**src/rtl/mtl_timing_gen_avalon.sv**
```systemverilog
// mtl_timing_gen_avalon: LCD timing generator with Avalon-MM control, windowed pixel stream, optional test pattern (MTL_TEST_PATTERN_EN)
module mtl_timing_gen_avalon #(
    parameter int H_LINE  = 1056,
    parameter int V_LINE  = 525,
    parameter int H_BLANK = 46,
    parameter int H_FP    = 210,
    parameter int V_BLANK = 23,
    parameter int V_FP    = 22,
    parameter int CW      = 8
) (
    input  logic              Avalon_CLK_50,
    input  logic              Avalon_reset,
    input  logic [3:0]        Avalon_address,
    input  logic              Avalon_read,
    output logic [31:0]       Avalon_readdata,
    input  logic              Avalon_write,
    input  logic [31:0]       Avalon_writedata,
    output logic              irq,
    input  logic [3*CW-1:0]   iPIX_DATA,
    input  logic              iPIX_VALID,
    output logic              oPIX_REQ,
    output logic              oHD,
    output logic              oVD,
    output logic              oDE,
    output logic [CW-1:0]     oLCD_R,
    output logic [CW-1:0]     oLCD_G,
    output logic [CW-1:0]     oLCD_B,
    output logic              oNewFrame,
    output logic              oEndFrame
);
    localparam int PW = 3 * CW;
    localparam int BW = (H_LINE - H_BLANK - H_FP) / 8;
`ifdef MTL_TEST_PATTERN_EN
    localparam logic TP_EN = 1'b1;
`else
    localparam logic TP_EN = 1'b0;
`endif

    logic [10:0]   x_q, x_d, ax;
    logic [9:0]    y_q, y_d, ay;
    logic          hd_q, hd_d, vd_q, vd_d, de_q, de_d;
    logic [PW-1:0] rgb_q, rgb_d, bg_q, bg_d, bar_rgb;
    logic [31:0]   rdata_q, rdata_d;
    logic          en_q, en_d, ie_q, ie_d, tp_q, tp_d;
    logic          eof_q, eof_d, uf_q, uf_d;
    logic [10:0]   wx0_q, wx0_d, wx1_q, wx1_d, sx0_q, sx0_d, sx1_q, sx1_d;
    logic [9:0]    wy0_q, wy0_d, wy1_q, wy1_d, sy0_q, sy0_d, sy1_q, sy1_d;
    logic [15:0]   fc_q, fc_d;
    logic          en_s_q, en_s_d, tp_s_q, tp_s_d;
    logic          act, in_win;
    logic [2:0]    bi;
    logic          wr_ctrl, wr_stat, wr_bg, wr_wx, wr_wy;
    logic          unused_wdata;

    assign wr_ctrl = Avalon_write && Avalon_address == 4'd0;
    assign wr_stat = Avalon_write && Avalon_address == 4'd1;
    assign wr_bg   = Avalon_write && Avalon_address == 4'd2;
    assign wr_wx   = Avalon_write && Avalon_address == 4'd3;
    assign wr_wy   = Avalon_write && Avalon_address == 4'd4;
    assign unused_wdata = ^Avalon_writedata;

    assign irq = ie_q & eof_q;
    assign oHD = hd_q;
    assign oVD = vd_q;
    assign oDE = de_q;
    assign {oLCD_R, oLCD_G, oLCD_B} = rgb_q;
    assign Avalon_readdata = rdata_q;

    // Decode the current counter position: active area, window membership, frame markers, bar colour
    always_comb begin
        ax = x_q - 11'(H_BLANK);
        ay = y_q - 10'(V_BLANK);
        act = x_q >= 11'(H_BLANK) && x_q < 11'(H_LINE - H_FP) &&
              y_q >= 10'(V_BLANK) && y_q < 10'(V_LINE - V_FP);
        in_win = ax >= sx0_q && ax <= sx1_q && ay >= sy0_q && ay <= sy1_q;
        bi = 3'(ax / 11'(BW));
        bar_rgb = {{CW{~bi[1]}}, {CW{~bi[2]}}, {CW{~bi[0]}}};
        oNewFrame = !Avalon_reset && x_q == '0 && y_q == '0;
        oEndFrame = x_q == 11'(H_LINE - H_FP - 1) && y_q == 10'(V_LINE - V_FP - 1);
        oPIX_REQ = en_s_q & act & in_win & ~tp_s_q;
    end

    // Next state: counters, registered video outputs, register file, shadows, status events
    always_comb begin
        x_d = (x_q == 11'(H_LINE - 1)) ? '0 : x_q + 11'd1;
        y_d = (x_q != 11'(H_LINE - 1)) ? y_q : (y_q == 10'(V_LINE - 1)) ? '0 : y_q + 10'd1;
        hd_d = x_q != '0;
        vd_d = y_q != '0;
        de_d = act;
        rgb_d = (!en_s_q || !act) ? '0 : !in_win ? bg_q : tp_s_q ? bar_rgb :
                iPIX_VALID ? iPIX_DATA : bg_q;
        en_d = wr_ctrl ? Avalon_writedata[0] : en_q;
        ie_d = wr_ctrl ? Avalon_writedata[1] : ie_q;
        tp_d = TP_EN & (wr_ctrl ? Avalon_writedata[2] : tp_q);
        eof_d = oEndFrame | (eof_q & ~(wr_stat & Avalon_writedata[0]));
        uf_d = (oPIX_REQ & ~iPIX_VALID) | (uf_q & ~(wr_stat & Avalon_writedata[1]));
        bg_d = wr_bg ? Avalon_writedata[PW-1:0] : bg_q;
        wx0_d = wr_wx ? Avalon_writedata[10:0] : wx0_q;
        wx1_d = wr_wx ? Avalon_writedata[26:16] : wx1_q;
        wy0_d = wr_wy ? Avalon_writedata[9:0] : wy0_q;
        wy1_d = wr_wy ? Avalon_writedata[25:16] : wy1_q;
        fc_d = oEndFrame ? fc_q + 16'd1 : fc_q;
        en_s_d = oNewFrame ? en_q : en_s_q;
        tp_s_d = oNewFrame ? tp_q : tp_s_q;
        sx0_d = oNewFrame ? wx0_q : sx0_q;
        sx1_d = oNewFrame ? wx1_q : sx1_q;
        sy0_d = oNewFrame ? wy0_q : sy0_q;
        sy1_d = oNewFrame ? wy1_q : sy1_q;
    end

    // Read mux; readback shows programmed values, not the frame-latched shadows
    always_comb begin
        rdata_d = '0;
        if (Avalon_read) begin
            case (Avalon_address)
                4'd0:    rdata_d = {29'd0, tp_q, ie_q, en_q};
                4'd1:    rdata_d = {30'd0, uf_q, eof_q};
                4'd2:    rdata_d = 32'(bg_q);
                4'd3:    rdata_d = {5'd0, wx1_q, 5'd0, wx0_q};
                4'd4:    rdata_d = {6'd0, wy1_q, 6'd0, wy0_q};
                4'd5:    rdata_d = {16'd0, fc_q};
                default: rdata_d = '0;
            endcase
        end
    end

    // State register
    always_ff @(posedge Avalon_CLK_50) begin
        if (Avalon_reset) begin
            x_q <= '0;
            y_q <= '0;
            hd_q <= 1'b0;
            vd_q <= 1'b1;
            de_q <= 1'b0;
            rgb_q <= '0;
            rdata_q <= '0;
            en_q <= 1'b0;
            ie_q <= 1'b0;
            tp_q <= 1'b0;
            eof_q <= 1'b0;
            uf_q <= 1'b0;
            bg_q <= '0;
            wx0_q <= '0;
            wx1_q <= '0;
            wy0_q <= '0;
            wy1_q <= '0;
            fc_q <= '0;
            en_s_q <= 1'b0;
            tp_s_q <= 1'b0;
            sx0_q <= '0;
            sx1_q <= '0;
            sy0_q <= '0;
            sy1_q <= '0;
        end else begin
            x_q <= x_d;
            y_q <= y_d;
            hd_q <= hd_d;
            vd_q <= vd_d;
            de_q <= de_d;
            rgb_q <= rgb_d;
            rdata_q <= rdata_d;
            en_q <= en_d;
            ie_q <= ie_d;
            tp_q <= tp_d;
            eof_q <= eof_d;
            uf_q <= uf_d;
            bg_q <= bg_d;
            wx0_q <= wx0_d;
            wx1_q <= wx1_d;
            wy0_q <= wy0_d;
            wy1_q <= wy1_d;
            fc_q <= fc_d;
            en_s_q <= en_s_d;
            tp_s_q <= tp_s_d;
            sx0_q <= sx0_d;
            sx1_q <= sx1_d;
            sy0_q <= sy0_d;
            sy1_q <= sy1_d;
        end
    end
endmodule

```
**config.mk**
```make
export PLATFORM = ihp-sg13g2
export DESIGN_NAME = mtl_timing_gen_avalon
export DESIGN_NICKNAME = d
export VERILOG_FILES = /design/src/rtl/mtl_timing_gen_avalon.sv
export SDC_FILE = /design/constraint.sdc
export NUM_CORES = 1
export LEC_CHECK = 0
export BUFFER_PORTS_ARGS = -buffer_cell sg13g2_buf_2
export CAP_MARGIN = 20
export CORE_UTILIZATION = 50
export CTS_BUF_LIST = sg13g2_buf_8
export CTS_CLUSTER_SIZE = 7
export DETAILED_ROUTE_END_ITERATION = 8
export PLACE_DENSITY = 0.71
export SLEW_MARGIN = 20
export SYNTH_ARGS = -nofsm -noshare
export SYNTH_HDL_FRONTEND = slang
export SYNTH_SLANG_ARGS = --single-unit
```
**constraint.sdc**
```tcl
create_clock -name Avalon_CLK_50 -period 6.05 [get_ports Avalon_CLK_50]
set_clock_uncertainty 0.2 [all_clocks]
set_input_delay 1.21 -clock Avalon_CLK_50 [delete_from_list [all_inputs] [get_ports Avalon_CLK_50]]
set_output_delay 1.21 -clock Avalon_CLK_50 [all_outputs]
set_load 0.01 [all_outputs]
```
==> results of run 1 <==
==> final cells by class <==
| class | count | area, um2 | area share |
|---|---|---|---|
| Clock buffer | 41 | 967.1 | 0.04251 |
| Clock inverter | 2 | 16.33 | 0.0007178 |
| Inverter | 33 | 179.6 | 0.007896 |
| Multi-Input combinational cell | 893 | 8354 | 0.3672 |
| Sequential cell | 204 | 9994 | 0.4393 |
| Tie cell | 209 | 1517 | 0.06668 |
| Timing Repair Buffer | 208 | 1722 | 0.07569 |
==> sequential cells by signal, indices dropped and copies added, names as in the netlist, 10 cells and up <==
name             cells
wy1_q               10
sy0_q               10
wx1_q               11
rgb_q               24
fc_q                16
wy0_q               10
Avalon_readdata     27
sx0_q               11
wx0_q               11
sx1_q               11
x_q                 11
bg_q                24
sy1_q               10
y_q                 10
==> worst max-delay path by stage <==
stage	start	end	cells after the start
after floorplan	Avalon_reset	oNewFrame	7
after global placement	Avalon_reset	oNewFrame	6
after detailed placement	Avalon_reset	oNewFrame	6
after CTS	y_q[4]	oPIX_REQ	11
after global routing	y_q[4]	oPIX_REQ	11
final	y_q[4]	oPIX_REQ	11
==> power by group <==
group | switching (uW) | total [uW] | internal, uW
clock | 361 | 862 | 501
combinational | 72.0 | 101 | 28.9
sequential | 6.51 | 1850 | 1840
total | 439 | 2810 | 2370
==> kinds of logic (layout without fill, tap and decap cells) <==
kind of cell,count (synthesis),in the layout,synth area share
AND/OR/NAND/NOR,552,552,0.2348
AO/OA/AOI/OAI,268,268,0.1346
flip-flops,204,204,0.5134
buffers and inverters,136,284,0.05677
XOR/XNOR,45,45,0.03356
multiplexers,28,28,0.02610
other,2,209,0.0007457
==> cells in the final DEF (no fill, tap or decap), types with 4 or more instances in the layout <==
| cell type | n |
|---|---|
| nand2_1 | 275 |
| dfrbpq_1 | 204 |
| tiehi | 204 |
| a21oi_1 | 151 |
| buf_2 | 117 |
| buf_1 | 91 |
| nor2_1 | 72 |
| and2_1 | 69 |
| a22oi_1 | 51 |
| o21ai_1 | 45 |
| buf_8 | 41 |
| inv_1 | 34 |
| mux2_1 | 28 |
| nand2b_1 | 27 |
| xnor2_1 | 26 |
| nand3_1 | 22 |
| xor2_1 | 19 |
| nor2b_1 | 14 |
| nor3_1 | 12 |
| nand4_1 | 12 |
| a221oi_1 | 12 |
| or2_1 | 11 |
| a21o_1 | 9 |
| nand3b_1 | 8 |
| nor4_1 | 6 |
| or4_1 | 6 |
| tielo | 5 |
| or3_1 | 4 |
| and3_1 | 4 |
| and4_1 | 4 |
==> routing by layer <==
layer / vias up / routed length [um] / global-route usage
Metal4: 5 / 1173 / 0.0005647
Metal1: 4801 / - / -
Metal3: 220 / 17190 / 0.1522
Metal5: - / 12 / 0
Metal2: 4025 / 21500 / 0.2491
==> critical path, cell delays in order (launching register included) <==
cell	delay [ns]
dfrbpq_1	0.22
buf_1	0.16
buf_1	0.18
nand4_1	0.24
nand4_1	0.15
xor2_1	0.21
mux2_1	0.15
o21ai_1	0.04
a21oi_1	0.07
nand3b_1	0.17
nor4_1	0.29
buf_2	0.17
==> through the flow <==
step           utilization  cell area [um2]  hold WS, ns
2_1_floorplan            -            20970      0.05898
3_3_place_gp        0.5737            21770      0.08910
3_5_place_dp        0.5737            21770      0.09545
4_1_cts             0.5996            22750       0.1038
5_1_grt             0.5996            22750       0.1124
6_report            0.5996            22750       0.1004
==> impl_results.md, run 1 <==
* Ant diodes at 0
* HPWL after detailed placement at 31.79 mm
* Max Cap Violations at 0
* Post-route minimum period at 3.734 ns
* Max-fanout violation count at 0
* Unique cell type count in the Yosys netlist at 34
* Critical Path RT at 4.64 ns
* Cts bufs inserted at 39
* Buffer count from post-CTS setup fixing at 0
* Level count of the clock H-tree at 3
* Pleak at 1.032 uW
* Die W at 232.3 um
* Cell taking the most area after synthesis: dfrbpq_1
* Detailed Route WL at 39.88 mm
* Slew @ Worst Pin at 0.7875 ns
* CTS resizes at 0
* Clock transition at path regs at 0.03 ns
* Fin. max-slew vios at 0
* Top post-synthesis cells by count: 275 x nand2_1, 204 x dfrbpq_1, 151 x a21oi_1
* RSZ-0062 raised after global routing: false
* Count of boundary I/O pins at 128
* Hold path depth at 2
* Top cells by area, synth: dfrbpq_1 51%, nand2_1 10%, a21oi_1 7.0%, and2_1 3.2%, buf_1 3.0%
* Post-synth top area share at 0.5134
* Vias at 9,051
* Hold Crit Endpoint: sx1_q[7]
* Final period util at 0.6171
* Max Root-Sink Buffers at 3
* Vias in the first global route at 9,250
* Reg2reg end: rgb_q[15]
* Final worst slack at 2.316 ns
* Worst EP arrival at 2.32 ns
* Die Y at 232.3 um
* Final setup violating endpoints at 0
* Antenna Violating Nets Remaining at 0
* I/O Buffers at 117
* Hold_buf cts at 0
* GRT Util Overall at 0.09793
* Largest net degree at the start of global routing at 9
* Hold Path Class: reg -> reg
* # clock sinks at 204
* Yosys synthesis warning count at 1
* Grt ovf at 0
* Core Region at 0.03794 mm2
* First-pass GRT wire length at 62.80 mm
* Slew HR at 0.6859
* Ratio of cells with drive above 1 in the final layout at 0.1038
* Worst r2r src: y_q[4]
* Synth Register Bits at 204
* R2R Setup Slk at 2.91 ns
* CP Launch Type: flip-flop
* Tap Cells at 0
* Setup_tns at 0 ns
* Fillers at 2,081
* Die footprint at 0.05397 mm2
* Drt pass-1 iters at 5
* Worst-Skew Late Latency at 0.28 ns
* Crit Path Class: reg -> out
* Cell Rows at 51
* Initial detailed-routing violation count at 639
* Final net count at 1,653
* Dominant synthesized flop cell: dfrbpq_1
* Post-Syn Area at 0.01947 mm2
* Worst Setup Slack post-DPL at 2.598 ns
* Achievable Freq at 267.8 MHz
* Reg2Reg Depth at 13
* Crit. End Element: output port
* Power per cell area at 123.4 mW/mm2
* Placed Instances at 1,547
* Drt drc at 0
* Final hold viol count at 0
* Seq/Total Area, Yosys at 0.5134
* Status: finished clean
* Avg WL per Cell at 25.08 um
* CTS root buffer: buf_8
* TritonCTS clock tree: done
* Worst hold path startpoint: sx1_q[7]
* VDD IR max at 3012 uV
* Cell Count, Final, Fillers Out at 1,590
* Vias/cell at 5.692
* Synth-to-layout area growth at 16.86%
* Design Power at 2808 uW
* Crit path max fanout at 7
* Post-Syn Area per Cell at 15.76 um2
* Cells after Synth at 1,235
* Initial Utilization at 0.5131
* Most common cell in the netlist: nand2_1
* Routability cong. at 0.5412
* Initial antenna violation count at 0
Note: power is estimated with default switching activity, not from simulation.
==> run 2, diff against run 1 <==
- PLACE_DENSITY: 0.71 -> 0.74
- clock period: 6.05 -> 3 ns (I/O delays scaled with it)
==> run 2 against run 1 <==
Against the previous run: clock power rose by 100%; sequential power rose by 100%; largest cell class unchanged; wire length fell by 1.2%; first-iteration DRC count fell by 4.5%; non-clock buffer count rose by 11; sequential cell count did not move; combinational power rose by 100%; cell area rose by 0.47%; critical path depth did not move; total power rose by 100%.
==> impl_results.md, run 2 (synthesized netlist as in run 1, its figures left out) <==
* Core Region at 0.03794 mm2 (unchanged)
* Detailed Route WL at 39.42 mm (-1.2%)
* Synth-to-layout area growth at 17.41%
* Slew HR at 0.8200 (+0.1340)
* Ant diodes at 0 (unchanged)
* Vias/cell at 5.659 (-0.59%)
* Worst-Skew Late Latency at 0.27 ns (about the same)
* Worst EP arrival at 1.98 ns (-0.34 ns)
* VDD IR max at 21,330 uV (+610%)
* Commonest non-fill, non-tap cells in the layout: 275 x nand2_1, 204 x dfrbpq_1, 204 x tiehi
* Worst Setup Slack post-DPL at 0.3698 ns (-2.228 ns)
* Initial Utilization at 0.5131 (unchanged)
* Post-layout util at 0.6024 (+0.002822)
* Cts bufs inserted at 39 (unchanged)
* Final worst slack at 0.2187 ns (-2.098 ns)
* Die W at 232.3 um (unchanged)
* Ratio of cells with drive above 1 in the final layout at 0.1081 (+0.004284)
* Vias in the first global route at 9,040 (-2.3%)
* Max reg flops at 27 (unchanged)
* CTS root buffer: buf_8
* HPWL after detailed placement at 31.39 mm (-1.3%)
* Max-fanout violation count at 0 (unchanged)
* Largest net degree at the start of global routing at 9 (unchanged)
* Antenna Violating Nets Remaining at 0 (unchanged)
* Final net count at 1,664 (+0.67%)
* First-pass GRT wire length at 61.24 mm (-2.5%)
* Max stage delay on crit path at 0.25 ns (-0.04 ns)
* Placed Instances at 1,555 (+0.52%)
* Die footprint at 0.05397 mm2 (unchanged)
* Fin. max-slew vios at 0 (unchanged)
* Pleak at 1.032 uW (about the same)
* CP max stage cell: dfrbpq_1
* Max Cap Violations at 0 (unchanged)
* Initial detailed-routing violation count at 610 (-4.5%)
* CP Launch Type: flip-flop
* Grt ovf at 0 (unchanged)
* Final period util at 0.9271
* Crit path max fanout at 8 (+1)
* Setup_tns at 0 ns (unchanged)
* Cell Count, Final, Fillers Out at 1,601 (+0.69%)
* # clock sinks at 204 (unchanged)
* I/O Buffers at 117 (unchanged)
* Post-route minimum period at 2.781 ns
* Drt drc at 0 (unchanged)
* Achievable Freq at 359.5 MHz
* Vias at 9,060 (+0.099%)
* Slew @ Worst Pin at 0.4514 ns (-0.3361 ns)
* RSZ-0062 raised after global routing: false
* Crit Path Class: reg -> out
* Power per cell area at 247.8 mW/mm2 (+100%)
* Clock transition at path regs at 0.03 ns (about the same)
* Hold Path Class: reg -> reg
* CP cell instances: buf_1 -> and3_2 -> xor2_1 -> buf_2 -> o21ai_1 -> nor3_1 -> a221oi_1 -> a21o_1 -> a21oi_1 -> nor4_2 -> buf_2
* Avg WL per Cell at 24.62 um (-1.8%)
* Die Y at 232.3 um (unchanged)
* Crit. End Element: output port
* Level count of the clock H-tree at 3 (unchanged)
* Max Root-Sink Buffers at 3 (unchanged)
* Drt pass-1 iters at 4 (-1)
* Critical Path RT at 2.20 ns (-2.44 ns)
* Cell Rows at 51 (unchanged)
* Routability cong. at 0.5341 (-1.3%)
* Status: finished clean
* TritonCTS clock tree: done
* Final setup violating endpoints at 0 (unchanged)
* GRT Util Overall at 0.09559 (-0.002345)
* Crit-path most repeated cell: buf_2
* Count of boundary I/O pins at 128 (unchanged)
* Initial antenna violation count at 0 (unchanged)
* R2R Setup Slk at 0.57 ns (-2.34 ns)
* Final hold viol count at 0 (unchanged)
* Tap Cells at 0 (unchanged)
* Commonest non-fill, non-tap cell in the layout: nand2_1
==> run 2: cell count changes in the layout (fill, tap and decap cells not counted) <==
cell,previous run,this run
and3_1,4,3
buf_2,117,122
buf_1,91,96
buf_4,0,1
nor4_2,3,4
nor4_1,6,5
and3_2,0,1
==> run 2: timing repair <==
item                                    4_1_cts  5_1_grt
hold buffers                                  0        0
resized for setup                             0        2
endpoints found under the setup margin        0        1
setup buffers                                 0        3
==> run 2: area by class of cell <==
cell class                 instances  area (um2)
clock buffer                      41       967.1
clock inverter                     2       16.33
fill                            2062       15080
inverter                          33       179.6
multi-input combinational        893        8364
sequential                       204        9994
tie                              209        1517
timing repair buffer             219        1818
==> run 2: through the flow <==
stage	area [um2]	power, uW	hold slack (ns)
after floorplan	20970	3878	0.05898
after global placement	21840	3953	0.09026
after detailed placement	21840	3957	0.09351
after CTS	22820	5678	0.1016
after global routing	22860	5816	0.1232
final	22860	5664	0.09395
==> run 2: path summary, 6_finish.rpt <==
path | cells past startpoint | end | start
min reg2reg | 2 | Avalon_readdata[26] | wx1_q[10]
max reg2reg | 13 | rgb_q[0] | x_q[2]
max | 11 | oPIX_REQ | x_q[2]
min | 2 | Avalon_readdata[26] | wx1_q[10]
==> run 2: power breakdown <==
part | total (uW) | internal [uW] | switching, uW
Combinational | 207 | 59.9 | 147
Clock | 1740 | 1010 | 725
Sequential | 3720 | 3710 | 13.2
==> run 2: metal layers <==
metal | vias to the layer above | wire length (um) | share of wire | GRT usage
Metal3 | 209 | 17430 | 0.44 | 0.1515
Metal5 | - | 26 | 0.00066 | 0
Metal2 | 4021 | 20630 | 0.52 | 0.2378
Metal1 | 4826 | - | - | -
Metal4 | 4 | 1337 | 0.034 | 0.002259
==> run 2: critical path, delay by kind of cell, from the launching register on <==
family	cells	cell delay, ns
simple gates	3	0.52
buf+inv	3	0.43
compound gates	4	0.40
flops	1	0.25
xor+xnor	1	0.11
==> run 3, diff against run 2 <==
- ABC_AREA: unset -> 1
- PLACE_DENSITY: 0.74 -> 0.75
==> run 3 against run 2 <==
Against the previous run: die area decreased by 3.2%; synthesized cell count decreased by 1.8%; clock power about the same; core utilization increased by 0.23 points; highest routed layer is now Metal4; sequential cell count unchanged; sequential share of layout area increased by 1.6 points; hold slack got worse by 0.0048 ns; area after synthesis decreased by 3.8%.
==> impl_results.md, run 3 <==
* Status: finished clean
* Drt drc at 0 (unchanged)
* Die W at 228.5 um (-1.6%)
* Cells after Synth at 1,213 (-1.8%)
* Crit path buf inv count at 2 (-1)
* First-pass GRT wire length at 58.02 mm (-5.3%)
* Fillers at 1,980 (-4.0%)
* Yosys synthesis warning count at 1 (unchanged)
* Design Power at 5803 uW (+2.5%)
* Drt pass-1 iters at 4 (unchanged)
* Worst-Skew Late Latency at 0.28 ns (about the same)
* Die footprint at 0.05222 mm2 (-3.2%)
* Dominant synthesized flop cell: dfrbpq_1
* Worst r2r src: y_q[0]
* Cell Rows at 50 (-2.0%)
* Vias at 8,886 (-1.9%)
* TritonCTS clock tree: done
* Top cell family by delay on the critical path: simple AND/OR/NAND/NOR gates
* Hold Path Class: reg -> reg
* Unique cell type count in the Yosys netlist at 32 (-5.9%)
* CP cell instances: nand3_1 -> nand2_2 -> nand2_2 -> nand3_1 -> nand2b_1 -> nand4_1 -> nor2_1 -> inv_1 -> nor3_1 -> buf_2
* Final setup violating endpoints at 0 (unchanged)
* Initial detailed-routing violation count at 625 (+2.5%)
* Initial Utilization at 0.5135 (about the same)
* GRT Util Overall at 0.09563 (about the same)
* Max Cap Violations at 0 (unchanged)
* Max stage delay on crit path at 0.27 ns (+0.02 ns)
* Level count of the clock H-tree at 3 (unchanged)
* Max-fanout violation count at 0 (unchanged)
* Seq/Total Area, Yosys at 0.5337 (+0.02027)
* Switching Share at 0.1608 (+0.004490)
* Seq pwr share at 0.656 (about the same)
* Final period util at 0.9163 (-0.01082)
* Vias in the first global route at 8,701 (-3.8%)
* Final hold viol count at 0 (unchanged)
* Ant diodes at 0 (unchanged)
* I/O Buffers at 117 (unchanged)
* Detailed Route WL at 37.96 mm (-3.7%)
* # clock sinks at 204 (unchanged)
* Crit. End Element: output port
* CP Launch Type: flip-flop
* Avg WL per Cell at 23.86 um (-3.1%)
* Commonest non-fill, non-tap cells in the layout: 204 x dfrbpq_1, 204 x tiehi, 171 x inv_1
* Clock transition at path regs at 0.03 ns (about the same)
* Top post-synthesis cells by count: 204 x dfrbpq_1, 170 x inv_1, 163 x a21oi_1
* Max Root-Sink Buffers at 3 (unchanged)
* Post-layout util at 0.6047 (+0.002287)
* Comb power frac at 0.047 (+0.010)
* Slew @ Worst Pin at 0.4559 ns (+0.004554 ns)
* R2R Setup Slk at 0.52 ns (-0.05 ns)
* Die Y at 228.5 um (-1.6%)
* Routability cong. at 0.5306 (-0.66%)
* Hold Crit Endpoint: x_q[0]
* Post-Syn Area per Cell at 15.44 um2 (-2.1%)
* Largest net degree at the start of global routing at 9 (unchanged)
* CTS root buffer: buf_8
* P_sw at 933.2 uW (+5.4%)
* Clock share of power at 0.297 (-0.009)
* Antenna Violating Nets Remaining at 0 (unchanged)
* Final net count at 1,654 (-0.60%)
* Slew HR at 0.8182 (-0.001816)
* Crit path max fanout at 7 (-1)
* VDD IR max at 7384 uV (-65%)
* CTS resizes at 0 (unchanged)
* Reg2reg end: rgb_q[6]
* Power per cell area at 263.1 mW/mm2 (+6.2%)
* Post-Syn Area at 0.01873 mm2 (-3.8%)
* Tap Cells at 0 (unchanged)
* Initial antenna violation count at 0 (unchanged)
* Cell taking the most area after synthesis: dfrbpq_1
* Fin. max-slew vios at 0 (unchanged)
* Worst EP arrival at 1.95 ns (-0.03 ns)
* CP max stage cell: dfrbpq_1
* Critical Path RT at 2.20 ns (about the same)
* Cts bufs inserted at 39 (unchanged)
* Synth-to-layout area growth at 17.77%
* Vias/cell at 5.585 (-1.3%)
* HPWL after detailed placement at 30.56 mm (-2.6%)
* Crit Path Class: reg -> out
* Top cells by area, synth: dfrbpq_1 53%, a21oi_1 7.9%, o21ai_1 6.1%, nand2_1 5.7%, inv_1 4.9%
* Count of boundary I/O pins at 128 (unchanged)
* Achievable Freq at 363.8 MHz (+1.2%)
* Max reg flops at 27 (unchanged)
* P_int at 4869 uW (+1.9%)
* Grt ovf at 0 (unchanged)
* Ratio of cells with drive above 1 in the final layout at 0.1534 (+0.04531)
* Post-synth top area share at 0.5337 (+0.02027)
* Synth Register Bits at 204 (unchanged)
* Reg2Reg Depth at 17 (+4)
* Core Region at 0.03647 mm2 (-3.9%)
* Pleak at 0.9918 uW (-3.9%)
* Post-route minimum period at 2.749 ns (-0.03246 ns)
* Worst hold path startpoint: x_q[0]
* Most common cell in the netlist: dfrbpq_1
* Hold path depth at 1 (-1)
==> run 3: logic make-up after synthesis <==
family,count (synthesis),synth area share
DFF,204,0.5337
AOI/OAI and AO/OA,349,0.1810
and+or+nand+nor,401,0.1796
buffers and inverters,248,0.09786
xor gates and xnor gates,9,0.006976
other,2,0.0007752
==> run 3: worst register-to-register path, stage by stage, from the launching register on <==
cell and delay [ns]:
dfrbpq_1 0.27, nand3_1 0.22, nand2_2 0.10, nand2_2 0.12, nand3_1 0.06, nand2_1 0.12, inv_1 0.07, a21oi_1 0.07
nand2_1 0.04, nand2_1 0.06, nand2_2 0.04, nand3_1 0.12, nor2_2 0.30, buf_8 0.18, buf_1 0.18, nand3_1 0.11
nand2_1 0.06, nor2b_2 0.03
==> run 3: cell type report <==
type / instances / area (um2) / area share
clock buffers: 41 / 967.1 / 0.04385
repair buffers: 204 / 1735 / 0.07865
tie cells: 209 / 1517 / 0.06878
clock inverters: 2 / 16.33 / 0.0007404
flip-flops and latches: 204 / 9994 / 0.4531
multi-input cells: 759 / 6886 / 0.3122
inverters: 172 / 939.9 / 0.04262
==> run 3: worst max path at each step <==
stage | startpoint | depth (start not counted) | slack [ns] | to
after floorplan | Avalon_reset | 6 | 0.93 | oNewFrame
after global placement | x_q[1] | 16 | 0.59 | oPIX_REQ
after detailed placement | y_q[0] | 10 | 0.52 | oPIX_REQ
after CTS | y_q[0] | 10 | 0.20 | oPIX_REQ
after global routing | y_q[0] | 10 | -0.002 | oPIX_REQ
final | y_q[0] | 10 | 0.25 | oPIX_REQ
==> run 3: per-layer routing <==
metal,routed length (um),global-route usage,vias to the layer above
Metal3,15740,0.1460,249
Metal1,-,-,4695
Metal5,0,0,-
Metal4,1570,0.001760,0
Metal2,20650,0.2448,3942
==> run 3: repair_timing <==
action | in CTS | in global routing
setup buffers | 0 | 1
hold buffers | 0 | 0
setup endpoints to repair | 0 | 1
==> run 3: power by group through the flow <==
stage	combinational [uW]	sequential (uW)	clock (uW)
CTS	263	3810	1740
floorplan	179	3830	0
global placement	257	3840	0
finish	270	3810	1720
global route	306	3810	1840
detailed placement	262	3840	0
==> run 3: metrics by stage <==
step	instance area [um2]	std cells	TNS [ns]	hold slack, ns	setup WS (ns)
detailed placement	21060	1547	0	0.08530	0.5183
finish	22050	1591	0	0.08918	0.2512
floorplan	20230	1420	0	0.05899	0.9281
global placement	21060	1547	0	0.08603	0.5929
global route	22050	1591	-0.001504	0.1153	-0.001504
CTS	22050	1590	0	0.09442	0.2040
